## config.mk

```make
export PLATFORM = asap7
export DESIGN_NAME = rr_arbiter4
export DESIGN_NICKNAME = d
export VERILOG_FILES = /design/src/rtl/rr_arbiter4.sv
export SDC_FILE = /design/constraint.sdc
export NUM_CORES = 1
export LEC_CHECK = 0
export BUFFER_PORTS_ARGS = -buffer_cell BUFx2_ASAP7_75t_R
export CAP_MARGIN = 10
export CORE_ASPECT_RATIO = 0.7
export CORE_MARGIN = 1
export CORE_UTILIZATION = 57
export CORNER = BC
export CTS_CLUSTER_SIZE = 12
export DETAILED_ROUTE_END_ITERATION = 7
export PLACE_DENSITY = 0.9
export RECOVER_POWER = 25
export SLEW_MARGIN = 10
export SYNTH_ARGS = -nofsm -noshare
export SYNTH_HDL_FRONTEND = slang
export SYNTH_SLANG_ARGS = --single-unit
```

## constraint.sdc

```tcl
# times in ps, capacitances in fF
create_clock -name clk -period 215 [get_ports clk]
set_input_delay 0 -clock clk [delete_from_list [all_inputs] [get_ports clk]]
set_output_delay 0 -clock clk [all_outputs]
set_load 1 [all_outputs]
```

## src/rtl/rr_arbiter4.sv

```systemverilog
// Four-requester round-robin arbiter with a registered one-hot grant, grant hold
// until release, and an optional MAX_HOLD limit on consecutive grant cycles.
module rr_arbiter4 #(
    parameter int MAX_HOLD = 8
) (
    input  logic       clk,
    input  logic       rst_n,
    input  logic [3:0] req,
    output logic [3:0] gnt,
    output logic [1:0] gnt_id,
    output logic       gnt_valid,
    output logic       expire
);

    localparam int HW = (MAX_HOLD < 1) ? 1 : $clog2(MAX_HOLD + 1);
    localparam logic [HW-1:0] LIMIT = HW'(MAX_HOLD);

    typedef enum logic {
        IDLE  = 1'b0,
        GRANT = 1'b1
    } state_t;

    state_t          r_state;
    state_t          w_state_nxt;
    logic [1:0]      r_ptr;
    logic [1:0]      w_ptr_nxt;
    logic [1:0]      r_owner;
    logic [1:0]      w_owner_nxt;
    logic [HW-1:0]   r_hold_cnt;
    logic [HW-1:0]   w_hold_cnt_nxt;
    logic [3:0]      r_gnt;
    logic [3:0]      w_gnt_nxt;
    logic [1:0]      r_gnt_id;
    logic [1:0]      w_gnt_id_nxt;
    logic            r_gnt_valid;
    logic            w_gnt_valid_nxt;
    logic            r_expire;
    logic            w_expire_nxt;
    logic [1:0]      w_winner;

    function automatic logic [HW-1:0] sat_inc(input logic [HW-1:0] v);
        return (v == {HW{1'b1}}) ? v : v + 1'b1;
    endfunction

    // Lowest set bit of req rotated right by the pointer, mapped back to a requester index.
    function automatic logic [1:0] rr_pick(input logic [3:0] r, input logic [1:0] p);
        logic [7:0] dbl;
        logic [3:0] rot;
        logic [1:0] pos;
        dbl = {r, r} >> p;
        rot = dbl[3:0];
        pos = 2'd0;
        for (int i = 3; i >= 0; i--) begin
            if (rot[i]) pos = 2'(i);
        end
        return pos + p;
    endfunction

    assign w_winner = rr_pick(req, r_ptr);

    always_comb begin
        w_state_nxt     = r_state;
        w_ptr_nxt       = r_ptr;
        w_owner_nxt     = r_owner;
        w_hold_cnt_nxt  = r_hold_cnt;
        w_gnt_nxt       = r_gnt;
        w_gnt_id_nxt    = r_gnt_id;
        w_gnt_valid_nxt = r_gnt_valid;
        w_expire_nxt    = 1'b0;
        case (r_state)
            IDLE: begin
                if (|req) begin
                    w_state_nxt     = GRANT;
                    w_owner_nxt     = w_winner;
                    w_gnt_nxt       = 4'b0001 << w_winner;
                    w_gnt_id_nxt    = w_winner;
                    w_gnt_valid_nxt = 1'b1;
                    w_hold_cnt_nxt  = HW'(1);
                    w_ptr_nxt       = w_winner + 2'd1;
                end
            end
            GRANT: begin
                // Voluntary release is tested first so it masks a coincident expiry.
                if (!req[r_owner]) begin
                    w_state_nxt     = IDLE;
                    w_gnt_nxt       = 4'b0000;
                    w_gnt_id_nxt    = 2'd0;
                    w_gnt_valid_nxt = 1'b0;
                end else if ((MAX_HOLD != 0) && (r_hold_cnt == LIMIT)) begin
                    w_state_nxt     = IDLE;
                    w_gnt_nxt       = 4'b0000;
                    w_gnt_id_nxt    = 2'd0;
                    w_gnt_valid_nxt = 1'b0;
                    w_expire_nxt    = 1'b1;
                end else begin
                    w_hold_cnt_nxt  = sat_inc(r_hold_cnt);
                end
            end
            default: begin
                w_state_nxt     = IDLE;
                w_gnt_nxt       = 4'b0000;
                w_gnt_id_nxt    = 2'd0;
                w_gnt_valid_nxt = 1'b0;
            end
        endcase
    end

    always_ff @(posedge clk) begin
        if (!rst_n) begin
            r_state     <= IDLE;
            r_ptr       <= 2'd0;
            r_owner     <= 2'd0;
            r_hold_cnt  <= '0;
            r_gnt       <= 4'b0000;
            r_gnt_id    <= 2'd0;
            r_gnt_valid <= 1'b0;
            r_expire    <= 1'b0;
        end else begin
            r_state     <= w_state_nxt;
            r_ptr       <= w_ptr_nxt;
            r_owner     <= w_owner_nxt;
            r_hold_cnt  <= w_hold_cnt_nxt;
            r_gnt       <= w_gnt_nxt;
            r_gnt_id    <= w_gnt_id_nxt;
            r_gnt_valid <= w_gnt_valid_nxt;
            r_expire    <= w_expire_nxt;
        end
    end

    assign gnt       = r_gnt;
    assign gnt_id    = r_gnt_id;
    assign gnt_valid = r_gnt_valid;
    assign expire    = r_expire;

endmodule
```

## asap7_excerpts/config.mk

```make
# From asap7/config.mk (excerpt)
# The design's config.mk overrides what is set with ?=.
export DONT_USE_CELLS          = *x1p*_ASAP7* *xp*_ASAP7*
export DONT_USE_CELLS          += SDF* ICG*
export PLACE_DENSITY ?= 0.60
export MIN_ROUTING_LAYER       ?= M2
export MIN_CLK_ROUTING_LAYER   ?= M4
export MAX_ROUTING_LAYER       ?= M7
```

## asap7_excerpts/tech.lef

```lef
# From asap7/lef/asap7_tech_1x_201209.lef (excerpt)
LAYER M1
  TYPE ROUTING ;
  DIRECTION VERTICAL ;
  PITCH 0.036 ;
  WIDTH 0.018 ;
END M1
LAYER M2
  TYPE ROUTING ;
  DIRECTION HORIZONTAL ;
  WIDTH 0.018 ;
  PITCH 0.045 0.036 ;
END M2
LAYER M3
  TYPE ROUTING ;
  DIRECTION VERTICAL ;
  PITCH 0.036 ;
  WIDTH 0.018 ;
END M3
LAYER M4
  TYPE ROUTING ;
  DIRECTION HORIZONTAL ;
  PITCH 0.048 ;
  WIDTH 0.024 ;
END M4
LAYER M5
  TYPE ROUTING ;
  DIRECTION VERTICAL ;
  PITCH 0.048 ;
  WIDTH 0.024 ;
END M5
LAYER M6
  TYPE ROUTING ;
  DIRECTION HORIZONTAL ;
  PITCH 0.064 ;
  WIDTH 0.032 ;
END M6
LAYER M7
  TYPE ROUTING ;
  DIRECTION VERTICAL ;
  PITCH 0.064 ;
  WIDTH 0.032 ;
  TYPE ROUTING ;
  DIRECTION VERTICAL ;
END M7
# From asap7/lef/asap7sc7p5t_28_R_1x_220121a.lef (excerpt)
SITE asap7sc7p5t
  CLASS CORE ;
  SIZE 0.054 BY 0.270 ;
END asap7sc7p5t
```

## asap7_excerpts/setRC.tcl

```tcl
# From asap7/setRC.tcl (excerpt)
# kohm/um and fF/um, for estimates until the routed wires are extracted.
set_layer_rc -layer M2 -resistance 4.62311E-02 -capacitance 1.84542E-01
set_layer_rc -layer M3 -resistance 3.63251E-02 -capacitance 1.53955E-01
set_layer_rc -layer M4 -resistance 2.03083E-02 -capacitance 1.89434E-01
set_layer_rc -layer M5 -resistance 1.93005E-02 -capacitance 1.71593E-01
set_layer_rc -layer M6 -resistance 1.18619E-02 -capacitance 1.76146E-01
set_layer_rc -layer M7 -resistance 1.25311E-02 -capacitance 1.47030E-01
set_wire_rc -signal -resistance 3.23151E-02 -capacitance 1.73323E-01
set_wire_rc -clock -resistance 5.13971E-02 -capacitance 1.44549E-01
```

## asap7_excerpts/cells.lib

```liberty
/* An excerpt, not the whole library; the values are those that the flow read. It holds, for a
   selection of cell families, the type with the most total area after synthesis (run 1). Some cells
   of the worst setup path after synthesis (run 1) are included. Some of that path's arcs have their
   delay table, with only the index points near the path's slews and loads. Of an arc's conditions,
   only those that set its delay on the path are kept. All files have the units and conditions of
   the first. Everything else is left out. */
/* asap7/lib/NLDM/asap7sc7p5t_AO_RVT_FF_nldm_211120.lib.gz */
library (asap7sc7p5t_AO_RVT_FF_nldm_211120) {
  delay_model : table_lookup;
  capacitive_load_unit (1,ff);
  leakage_power_unit : "1pW";
  time_unit : "1ps";
  voltage_unit : "1V";
  nom_temperature : 0;
  nom_voltage : 0.77;
  operating_conditions (PVT_0P77V_0C) {
    process : 1;
    temperature : 0;
    voltage : 0.77;
  }
  lu_table_template (delay_template_7x7_x1) {
    variable_1 : input_net_transition;
    variable_2 : total_output_net_capacitance;
  }
  cell (AO222x2_ASAP7_75t_R) {
    area : 0.17496;
    pin (Y) {
      direction : output;
      function : "(A1 * A2) + (B1 * B2) + (C1 * C2)";
      timing () {
        related_pin : "B1";
        timing_sense : positive_unate;
        timing_type : combinational;
        when : "(A1 * !A2 * B2 * !C1 * !C2)";
        cell_rise (delay_template_7x7_x1) {
          index_1 ("20, 40");
          index_2 ("1.44, 2.88, 5.76");
          values ( \
            "23.4655, 26.2288, 30.8451", \
            "28.305, 31.1031, 35.7991" \
          );
        }
      }
    }
    pin (A1) {
      direction : input;
      capacitance : 0.612009;
    }
    pin (A2) {
      direction : input;
      capacitance : 0.577875;
    }
    pin (B1) {
      direction : input;
      capacitance : 0.608173;
    }
    pin (B2) {
      direction : input;
      capacitance : 0.561761;
    }
    pin (C1) {
      direction : input;
      capacitance : 0.652363;
    }
    pin (C2) {
      direction : input;
      capacitance : 0.609353;
    }
  }
}
/* asap7/lib/NLDM/asap7sc7p5t_INVBUF_RVT_FF_nldm_220122.lib.gz */
library (asap7sc7p5t_INVBUF_RVT_FF_nldm_211120) {
  cell (INVx1_ASAP7_75t_R) {
    area : 0.04374;
    leakage_power () {
      value : 32.6162;
    }
    pin (Y) {
      direction : output;
      function : "!A";
    }
    pin (A) {
      direction : input;
      capacitance : 0.683716;
    }
  }
}
/* asap7/lib/NLDM/asap7sc7p5t_OA_RVT_FF_nldm_211120.lib.gz */
library (asap7sc7p5t_OA_RVT_FF_nldm_211120) {
  lu_table_template (delay_template_7x7_x1) {
    variable_1 : input_net_transition;
    variable_2 : total_output_net_capacitance;
  }
  cell (OA211x2_ASAP7_75t_R) {
    area : 0.11664;
    pin (Y) {
      direction : output;
      function : "(A1 * B * C) + (A2 * B * C)";
      timing () {
        related_pin : "B";
        timing_sense : positive_unate;
        timing_type : combinational;
        when : "(A1 * A2 * C)";
        cell_fall (delay_template_7x7_x1) {
          index_1 ("5, 10, 20");
          index_2 ("1.44, 2.88, 5.76");
          values ( \
            "25.5709, 28.4498, 33.0229", \
            "27.1545, 30.0301, 34.6137", \
            "30.2822, 33.1619, 37.7473" \
          );
        }
      }
    }
    pin (A1) {
      direction : input;
      capacitance : 0.541166;
    }
    pin (A2) {
      direction : input;
      capacitance : 0.570419;
    }
    pin (B) {
      direction : input;
      capacitance : 0.437017;
    }
    pin (C) {
      direction : input;
      capacitance : 0.447261;
    }
  }
  cell (OAI22x1_ASAP7_75t_R) {
    area : 0.1458;
    pin (Y) {
      direction : output;
      function : "(!A1 * !A2) + (!B1 * !B2)";
      timing () {
        related_pin : "A1";
        timing_sense : negative_unate;
        timing_type : combinational;
        when : "(!A2 * B1 * !B2)";
        cell_rise (delay_template_7x7_x1) {
          index_1 ("10, 20, 40");
          index_2 ("1.44, 2.88, 5.76");
          values ( \
            "10.4851, 14.3524, 21.9021", \
            "12.4475, 16.6244, 24.218", \
            "15.3655, 20.2324, 28.7471" \
          );
        }
      }
    }
    pin (A1) {
      direction : input;
      capacitance : 1.19764;
    }
    pin (A2) {
      direction : input;
      capacitance : 1.33519;
    }
    pin (B1) {
      direction : input;
      capacitance : 1.10439;
    }
    pin (B2) {
      direction : input;
      capacitance : 1.24926;
    }
  }
}
/* asap7/lib/NLDM/asap7sc7p5t_SIMPLE_RVT_FF_nldm_211120.lib.gz */
library (asap7sc7p5t_SIMPLE_RVT_FF_nldm_250407) {
  lu_table_template (delay_template_7x7) {
    variable_1 : input_net_transition;
    variable_2 : total_output_net_capacitance;
  }
  cell (AND2x4_ASAP7_75t_R) {
    area : 0.1458;
    pin (Y) {
      direction : output;
      function : "(A * B)";
      timing () {
        related_pin : "B";
        timing_sense : positive_unate;
        timing_type : combinational;
        cell_rise (delay_template_7x7) {
          index_1 ("5, 10");
          index_2 ("2.88, 5.76");
          values ( \
            "14.0492, 16.5452", \
            "15.5063, 17.9984" \
          );
        }
      }
    }
    pin (A) {
      direction : input;
      capacitance : 1.12829;
    }
    pin (B) {
      direction : input;
      capacitance : 1.0873;
    }
  }
  cell (AND3x1_ASAP7_75t_R) {
    area : 0.08748;
    cell_leakage_power : 64.4823;
    leakage_power () {
      value : 64.4823;
    }
    pin (Y) {
      direction : output;
      function : "(A * B * C)";
    }
    pin (A) {
      direction : input;
      capacitance : 0.653322;
    }
    pin (B) {
      direction : input;
      capacitance : 0.612447;
    }
    pin (C) {
      direction : input;
      capacitance : 0.645417;
    }
  }
  cell (NAND2x1_ASAP7_75t_R) {
    area : 0.08748;
    pin (Y) {
      direction : output;
      function : "(!A) + (!B)";
      timing () {
        related_pin : "A";
        timing_sense : negative_unate;
        timing_type : combinational;
        cell_fall (delay_template_7x7) {
          index_1 ("20, 40");
          index_2 ("0.72, 1.44");
          values ( \
            "7.63134, 9.55224", \
            "8.94421, 11.3913" \
          );
        }
      }
    }
    pin (A) {
      direction : input;
      capacitance : 1.07898;
    }
    pin (B) {
      direction : input;
      capacitance : 1.08055;
    }
  }
  cell (OR3x1_ASAP7_75t_R) {
    area : 0.08748;
    cell_leakage_power : 72.8067;
    leakage_power () {
      value : 72.8067;
    }
    pin (Y) {
      direction : output;
      function : "(A) + (B) + (C)";
    }
    pin (A) {
      direction : input;
      capacitance : 0.653695;
    }
    pin (B) {
      direction : input;
      capacitance : 0.613187;
    }
    pin (C) {
      direction : input;
      capacitance : 0.646268;
    }
  }
  cell (OR3x2_ASAP7_75t_R) {
    area : 0.10206;
    pin (Y) {
      direction : output;
      function : "(A) + (B) + (C)";
      timing () {
        related_pin : "C";
        timing_sense : positive_unate;
        timing_type : combinational;
        cell_fall (delay_template_7x7) {
          index_1 ("10, 20");
          index_2 ("1.44, 2.88, 5.76");
          values ( \
            "25.3237, 28.2422, 32.9567", \
            "27.023, 29.9376, 34.6591" \
          );
        }
      }
    }
    pin (A) {
      direction : input;
      capacitance : 0.654571;
    }
    pin (B) {
      direction : input;
      capacitance : 0.613134;
    }
    pin (C) {
      direction : input;
      capacitance : 0.643408;
    }
  }
}
/* asap7/lib/NLDM/asap7sc7p5t_SEQ_RVT_FF_nldm_220123.lib */
library (asap7sc7p5t_SEQ_RVT_FF_nldm_220123) {
  lu_table_template (delay_template_7x7) {
    variable_1 : input_net_transition;
    variable_2 : total_output_net_capacitance;
  }
  cell (DFFHQNx1_ASAP7_75t_R) {
    area : 0.2916;
    leakage_power () {
      value : 150.698;
    }
    pin (QN) {
      direction : output;
      function : "IQN";
      timing () {
        related_pin : "CLK";
        timing_sense : non_unate;
        timing_type : rising_edge;
        cell_rise (delay_template_7x7) {
          index_1 ("5, 10");
          index_2 ("2.88, 5.76, 11.52");
          values ( \
            "42.5329, 51.6495, 67.6078", \
            "44.0722, 53.2093, 69.1807" \
          );
        }
      }
    }
    pin (CLK) {
      direction : input;
      capacitance : 0.52201;
    }
    pin (D) {
      direction : input;
      capacitance : 0.62135;
    }
    ff (IQN,IQNN) {
      clocked_on : "CLK";
      next_state : "!D";
    }
  }
}
```

### Cells and area after synthesis (run 1), for the excerpt's cell types

Cells by type:

| library cell | number | total area (um^2) |
|---|---|---|
| DFFHQNx1 | 17 | 4.957 |
| INVx1 | 21 | 0.919 |
| OR3x1 | 8 | 0.700 |
| AND3x1 | 7 | 0.612 |
| NAND2x1 | 7 | 0.612 |
| OAI22x1 | 4 | 0.583 |
| OA211x2 | 4 | 0.467 |
| AND2x4 | 2 | 0.292 |
| OR3x2 | 2 | 0.204 |
| AO222x2 | 1 | 0.175 |
| other types (25) | 56 | 6.371 |
| all cells | 129 | 15.892 |

### Worst setup path after synthesis (run 1), arc by arc

No wires, ideal clock.

| launch | value |
|---|---|
| path kind | register -> register |
| clock arrival at the launching flip-flop | 0.0 ps |

Arc by arc:

| library cell | arc | transitions | input slew (ps) | load capacitance (fF) | arc delay (ps) |
|---|---|---|---|---|---|
| DFFHQNx1 | CLK->QN | rise->rise | 0.0 | 4.41 | 45.8 |
| NAND2x1 | A->Y | rise->fall | 34.5 | 0.43 | 7.7 |
| OA211x2 | B->Y | fall->fall | 8.3 | 2.00 | 27.7 |
| OR3x2 | C->Y | fall->fall | 12.7 | 3.90 | 30.4 |
| OAI22x1 | A1->Y | fall->rise | 16.4 | 3.99 | 18.7 |
| AO222x2 | B1->Y | rise->rise | 33.3 | 1.09 | 26.0 |
| AND2x4 | B->Y | rise->rise | 9.2 | 0.62 | 13.3 |

| end of the path | value |
|---|---|
| arrival time | 169.6 ps |
| data required time | 200.1 ps |
| slack | 30.4 ps |

==> run metrics, run 1 <==
clock latency of the later-clocked register in the worst-skew pair 32 ps; Finish-stage setup viols 0; Max-cap violations 0; total cell area at the placement stage 17.2 µm²; Root Driver BUFx2; via count of the first global-routing pass 1134; top post-synthesis cells by count INVx1, DFFHQNx1, OR3x1, AND3x1, NAND2x1; buffers added on ports 13; wire length per cell 1.62 µm; number of pins with negative max-slew slack in the final report 0; Gates resized, CTS repair 0; setup TNS 0 ps; biggest fanout along the worst timing path 8; number of fillers in the final layout 126; starting density of the core 58.7%; pin count of the biggest net entering global routing 20; number of I/O pins 14; top-count cell post-synth INVx1; transition at the pin with the smallest max-transition slack 58.0 ps; Worst Min Path Start rst_n; routed length on M4 33 µm; Syn Std Cell Area 15.9 µm²; CP Capture Type register; diode count 0; clock sink total 17; post-synthesis cell count 129; largest clock skew in the final design 2.37 ps; Critical Path, Cell by Cell INVx4, OR4x1, AND4x2, AND3x1, AO222x2, AND2x4; launching point of the worst reg2reg path r_ptr[0]$_SDFFE_PN0P_; Setup CP Type register to register; clock buffers created by TritonCTS 3; detail-routed via count per cell 6.63; async set-or-reset flop fraction in the synthesized netlist 0%; Clock H-tree levels 1; global routing usage summed across all routing layers 7.17%; summed area of non-filler cells in the final layout 17.5 µm²; post-synthesis register bit count 17; area added between synthesis and finish 10.3%; M2 layer wirelength in the final routing 110 µm; outcome finished, final reports clean; worst-case clock buffer depth 2; power per cell area 27600 nW/µm²; dominant cells by area after synthesis DFFHQNx1, INVx1, OR3x1; Syn Nets 135; drt total wl 283 µm; Detailed Route Iter0 Violations 72; final layout net count 150; DRC 0; endpoint arrival time on the critical path 223 ps; endpoint with the worst hold slack expire$_SDFF_PN0_; first-pass GRT wire length 486 µm; max incr delay on CP 61 ps; WL M3 131 µm; core region area 27.1 µm²; average size of a mapped cell 0.123 µm²; share of final-layout standard cells stronger than drive strength 1 35.7%; sequential element share of the synthesized area 31.2%; CP startpoint kind register; share of Yosys cell area claimed by the top area cell type 31.2%; maximum resistive drop on vdd 5.02 mV; dominant synthesized flop cell DFFHQNx1; unrepaired setup endpoints after global routing false; Hold Crit Depth 3; worst reg2reg setup slack 17 ps; Max Fclk 5.06 GHz; clk slew on worst S/H paths 21 ps; DP HPWL 220 µm; die extent in y 6.42 µm; CP max stage cell DFFHQNx1; DR pass1 iterations 4; fraction of the cycle the final worst path needs 91.9%; TritonCTS clock tree done; data required time of the worst path 240 ps; Rows 16; number of library cell types mapped by synthesis 35; die area 53.3 µm²; final RePlAce weighted congestion 0.532; Final Hold Viols 0; register area 4.96 µm²; number of warnings issued by yosys 1; multi-input combinational cell area 9.23 µm²; die boundary width 8.31 µm; number of nets with antenna violations after routing 0; Worst Reg2Reg Path Length in Cells 6; fin crit period 198 ps; biggest area consumer among synthesized cells DFFHQNx1; worst slew slack as a fraction of its limit 81.9%; static leakage 10.9 nW; global-route congestion overflow total 0; destination of the worst register-to-register timing path gnt_id[0]$_SDFFE_PN0P_; Min-Delay Path Class input port to register; routed via count 1161
-- flip-flops by register name, indices dropped and copies added (netlist names) --
signal / cells
r_ptr: 2
r_hold_cnt: 4
expire: 1
r_state: 1
gnt_id: 2
gnt_valid: 1
gnt: 4
r_owner: 2
-- metrics by stage --
step           setup WS [ps]  power (mW)  hold slack (ps)  instances  util (%)
3_3_place_gp            19.9       0.421             33.0        170      63.4
5_1_grt                 12.9       0.497             10.7        175      64.8
3_5_place_dp            17.5       0.424             33.1        170      63.4
6_report                17.4       0.483             10.4        175      64.8
2_1_floorplan           30.4       0.399             29.5        129         -
4_1_cts                 20.5       0.482             8.09        175      64.8
-- critical path, delay by kind of cell, from the launching register on --
kind	cells	cell delay [ps]
flip-flops	1	61
AND/OR/NAND/NOR	4	87
buffers and inverters	1	18
AO/OA/AOI/OAI	1	23
-- logic make-up after synthesis --
kind of cell    Yosys count  share of synthesized area [%]
simple gates             52                           32.1
compound gates           29                           21.8
buf+inv                  27                           10.7
flops                    17                           31.2
xor+xnor                  4                           4.13
-- where the power goes --
group / internal, mW / switching [mW]
combinational: 0.125 / 0.111
clock: 0.0249 / 0.0362
sequential: 0.159 / 0.0274
-- routing by layer --
layer | share of wire [%] | GRT usage, %
M7 | 0 | 0
M6 | 0 | 0
M5 | 2.8 | 1.49
M4 | 12 | 3.38
M3 | 46 | 13.8
M2 | 39 | 16.3
-- worst max-delay path by stage --
stage,from,end,slack [ps],cells past startpoint
global placement,r_ptr[0]$_SDFFE_PN0P_,gnt[0]$_SDFFE_PN0P_,20,6
CTS,r_ptr[0]$_SDFFE_PN0P_,r_owner[1]$_SDFFE_PN0P_,21,6
detailed placement,r_ptr[0]$_SDFFE_PN0P_,gnt[0]$_SDFFE_PN0P_,17,6
floorplan,r_owner[1]$_SDFFE_PN0P_,gnt_id[0]$_SDFFE_PN0P_,30,6
global route,r_ptr[0]$_SDFFE_PN0P_,r_owner[1]$_SDFFE_PN0P_,13,6
finish,r_ptr[0]$_SDFFE_PN0P_,gnt_id[0]$_SDFFE_PN0P_,17,6
-- layout by cell type (no fill, tap or decap), drive strengths merged, types with 3 or more instances in the layout --
| cell type | n |
|---|---|
| INV | 22 |
| BUF | 19 |
| DFFHQN | 17 |
| OR3 | 10 |
| NAND2 | 7 |
| AND3 | 7 |
| NOR2 | 7 |
| AND2 | 7 |
| OA21 | 6 |
| AO21 | 6 |
| OR4 | 5 |
| OA211 | 4 |
| OAI22 | 4 |
| AND4 | 4 |
| XNOR2 | 3 |
-- cell type report --
cell class / instances / area share (%)
clock buffers: 4 / 1.66
multi-input cells: 85 / 52.7
flip-flops and latches: 17 / 28.3
repair buffers: 15 / 6.32
well taps: 32 / 5.32
inverters: 22 / 5.74
-- timing repair --
action,4_1_cts,5_1_grt
hold endpoints to repair,1,0
hold buffers,1,0
setup buffers,0,0
No activity file was read; power rests on OpenSTA's default activity.
==> run 2: changes to the inputs <==
--- a/config.mk
+++ b/config.mk
@@ -7,7 +7,6 @@
 export LEC_CHECK = 0
 export BUFFER_PORTS_ARGS = -buffer_cell BUFx2_ASAP7_75t_R
 export CAP_MARGIN = 10
-export CORE_ASPECT_RATIO = 0.7
 export CORE_MARGIN = 1
 export CORE_UTILIZATION = 57
 export CORNER = BC
@@ -15,6 +14,7 @@
 export DETAILED_ROUTE_END_ITERATION = 7
 export PLACE_DENSITY = 0.9
 export RECOVER_POWER = 25
+export REMOVE_ABC_BUFFERS = 1
 export SLEW_MARGIN = 10
 export SYNTH_ARGS = -nofsm -noshare
 export SYNTH_HDL_FRONTEND = slang
==> run metrics, run 2 (synthesized netlist as in run 1, its figures left out) <==
outcome finished, final reports clean; die boundary width 7.28 µm (-12%); Clock H-tree levels 1 (unchanged); pin count of the biggest net entering global routing 20 (unchanged); CP startpoint kind register; diode count 0 (unchanged); Rows 19 (+3); clock sink total 17 (unchanged); DR pass1 iterations 4 (unchanged); largest clock skew in the final design 2.64 ps (+0.269 ps); TritonCTS clock tree done; M2 layer wirelength in the final routing 95 µm (-14%); buffers added on ports 13 (unchanged); cell family with the largest share of critical-path delay flip-flops; die area 53.0 µm² (-0.64%); number of fillers in the final layout 131 (+4.0%); global-route congestion overflow total 0 (unchanged); Clock power frac 17.6% (+5.0 points); count of buffers added by post-CTS timing repair for setup 0 (unchanged); dpl cells 176 (+3.5%); number of buffers and inverters on the critical path 1 (unchanged); global routing usage on M3 13.9% (+0.14 points); setup TNS 0 ps (unchanged); Critical Path, Cell by Cell INVx4, OA21x2, OR3x1, NAND2x1, XOR2x2, OAI22x1; drt total wl 265 µm (-6.4%); starting density of the core 59.1% (+0.41 points); final core utilization 66.5% (+1.7 points); M4 track demand over resource 2.76% (-0.62 points); multi-input combinational cell area 9.23 µm² (unchanged); Max-cap violations 0 (unchanged); maximum resistive drop on vdd 9.69 mV (+93%); worst slew slack as a fraction of its limit 84.0% (+2.1 points); total cell area at the placement stage 17.3 µm² (+1.0%); summed area of non-filler cells in the final layout 17.9 µm² (+1.9%); die extent in y 7.28 µm (+13%); unrepaired setup endpoints after global routing false; Detailed Route Iter0 Violations 29 (-60%); share of final-layout standard cells stronger than drive strength 1 35.7% (unchanged); DP HPWL 208 µm (-5.5%); core region area 26.9 µm² (-0.70%); detail-routed via count per cell 6.51 (-1.9%); endpoint arrival time on the critical path 216 ps (-7 ps); worst-case clock buffer depth 2 (unchanged); Finish-stage setup viols 0 (unchanged); Root Driver BUFx2; CP max stage cell DFFHQNx1; clk slew on worst S/H paths 22 ps (about the same); Max Fclk 5.18 GHz (+2.4%); overall power of the completed layout 0.509 mW (+5.4%); final RePlAce weighted congestion 0.555 (+4.3%); first-pass GRT wire length 448 µm (-7.8%); WL M3 130 µm (-0.76%); number of pins with negative max-slew slack in the final report 0 (unchanged); most common cell after layout, fill and taps aside INVx1; static leakage 11.0 nW (+1.7%); GRT Max-Usage Layer M3; DRC 0 (unchanged); data required time of the worst path 238 ps (-3 ps); wire length per cell 1.46 µm (-9.5%); final layout net count 150 (unchanged); routed length on M4 30 µm (-9.1%); post-route insts no fill 181 (+3.4%); number of I/O pins 14 (unchanged); routed via count 1178 (+1.5%); fin crit period 193 ps (-4.65 ps); Final Hold Viols 0 (unchanged); Setup CP Type register to register; number of nets with antenna violations after routing 0 (unchanged); transition at the pin with the smallest max-transition slack 51.2 ps (-6.82 ps); clock latency of the later-clocked register in the worst-skew pair 33 ps (about the same); Global Route M2 Usage 13.8% (-2.5 points); Comb power frac 46.1% (-2.7 points); register area 4.96 µm² (unchanged); internal portion of total power 0.334 mW (+8.1%); max incr delay on CP 58 ps (-3 ps); Min-Delay Path Class input port to register; area added between synthesis and finish 12.4%; fraction of the cycle the final worst path needs 89.7% (-2.2 points); switching power share of the total 34.4% (-1.7 points); power share of the sequential group 36.2% (-2.4 points); CP Capture Type register; biggest fanout along the worst timing path 8 (unchanged); power per cell area 28500 nW/µm² (+3.4%); clock buffers created by TritonCTS 3 (unchanged); most frequent cells in the layout INVx1, BUFx2, DFFHQNx1, OR3x1; net switching power figure 0.175 mW (+0.51%); global routing usage summed across all routing layers 6.59% (-0.58 points); via count of the first global-routing pass 1129 (-0.44%)
## run 2: changes by cell type in the layout (fill, tap and decap cells not counted)
cell    previous run  this run
BUFx2             18        17
BUFx12             0         1
## run 2: worst paths after layout
kind | endpoint | startpoint | slack (ps) | cells after the start
max reg2reg | r_owner[1]$_SDFFE_PN0P_ | r_ptr[0]$_SDFFE_PN0P_ | 22 | 6
min reg2reg | gnt_id[1]$_SDFFE_PN0P_ | gnt_id[1]$_SDFFE_PN0P_ | 36 | 1
min | expire$_SDFF_PN0_ | rst_n | 9 | 3
max | r_owner[1]$_SDFFE_PN0P_ | r_ptr[0]$_SDFFE_PN0P_ | 22 | 6
## run 2: worst register-to-register path, stage delays in order, from the launching register on
cell and delay (ps):
DFFHQNx1 58, INVx4 15, OA21x2 17, OR3x1 26, NAND2x1 25, XOR2x2 31, OAI22x1 11
## run 2: stage by stage
step	hold slack (ps)	setup slack, ps
global placement	33.1	20.4
global route	9.03	17.9
finish	9.36	22.1
CTS	7.43	23.9
detailed placement	33.1	20.4
floorplan	-0.538	20.2
## run 2: what timing repair did
item                                    4_1_cts  5_1_grt
hold buffers                                  1        0
gates resized for setup                       0        0
endpoints found under the setup margin        0        0
hold endpoints to repair                      3        0
## run 2: final cells by class
cell class	count	share of cell area [%]
Multi-Input combinational cell	85	51.7
Timing Repair Buffer	15	6.20
Clock buffer	4	2.53
Inverter	22	5.63
Sequential cell	17	27.8
Tap cell	38	6.20
## run 2: per-layer routing
metal  up-vias  share of wire, %
M2         610                36
M1         480                 -
M6           0                 0
M3          77                49
M5           0               3.0
M4          11                11
M7           -                 0
## run 2: power groups by stage
stage | Clock [mW] | Combinational (mW) | Sequential (mW)
final | 0.0898 | 0.235 | 0.185
after global routing | 0.0940 | 0.243 | 0.186
after CTS | 0.0909 | 0.234 | 0.184
after detailed placement | 0 | 0.233 | 0.189
after global placement | 0 | 0.231 | 0.189
after floorplan | 0 | 0.194 | 0.189
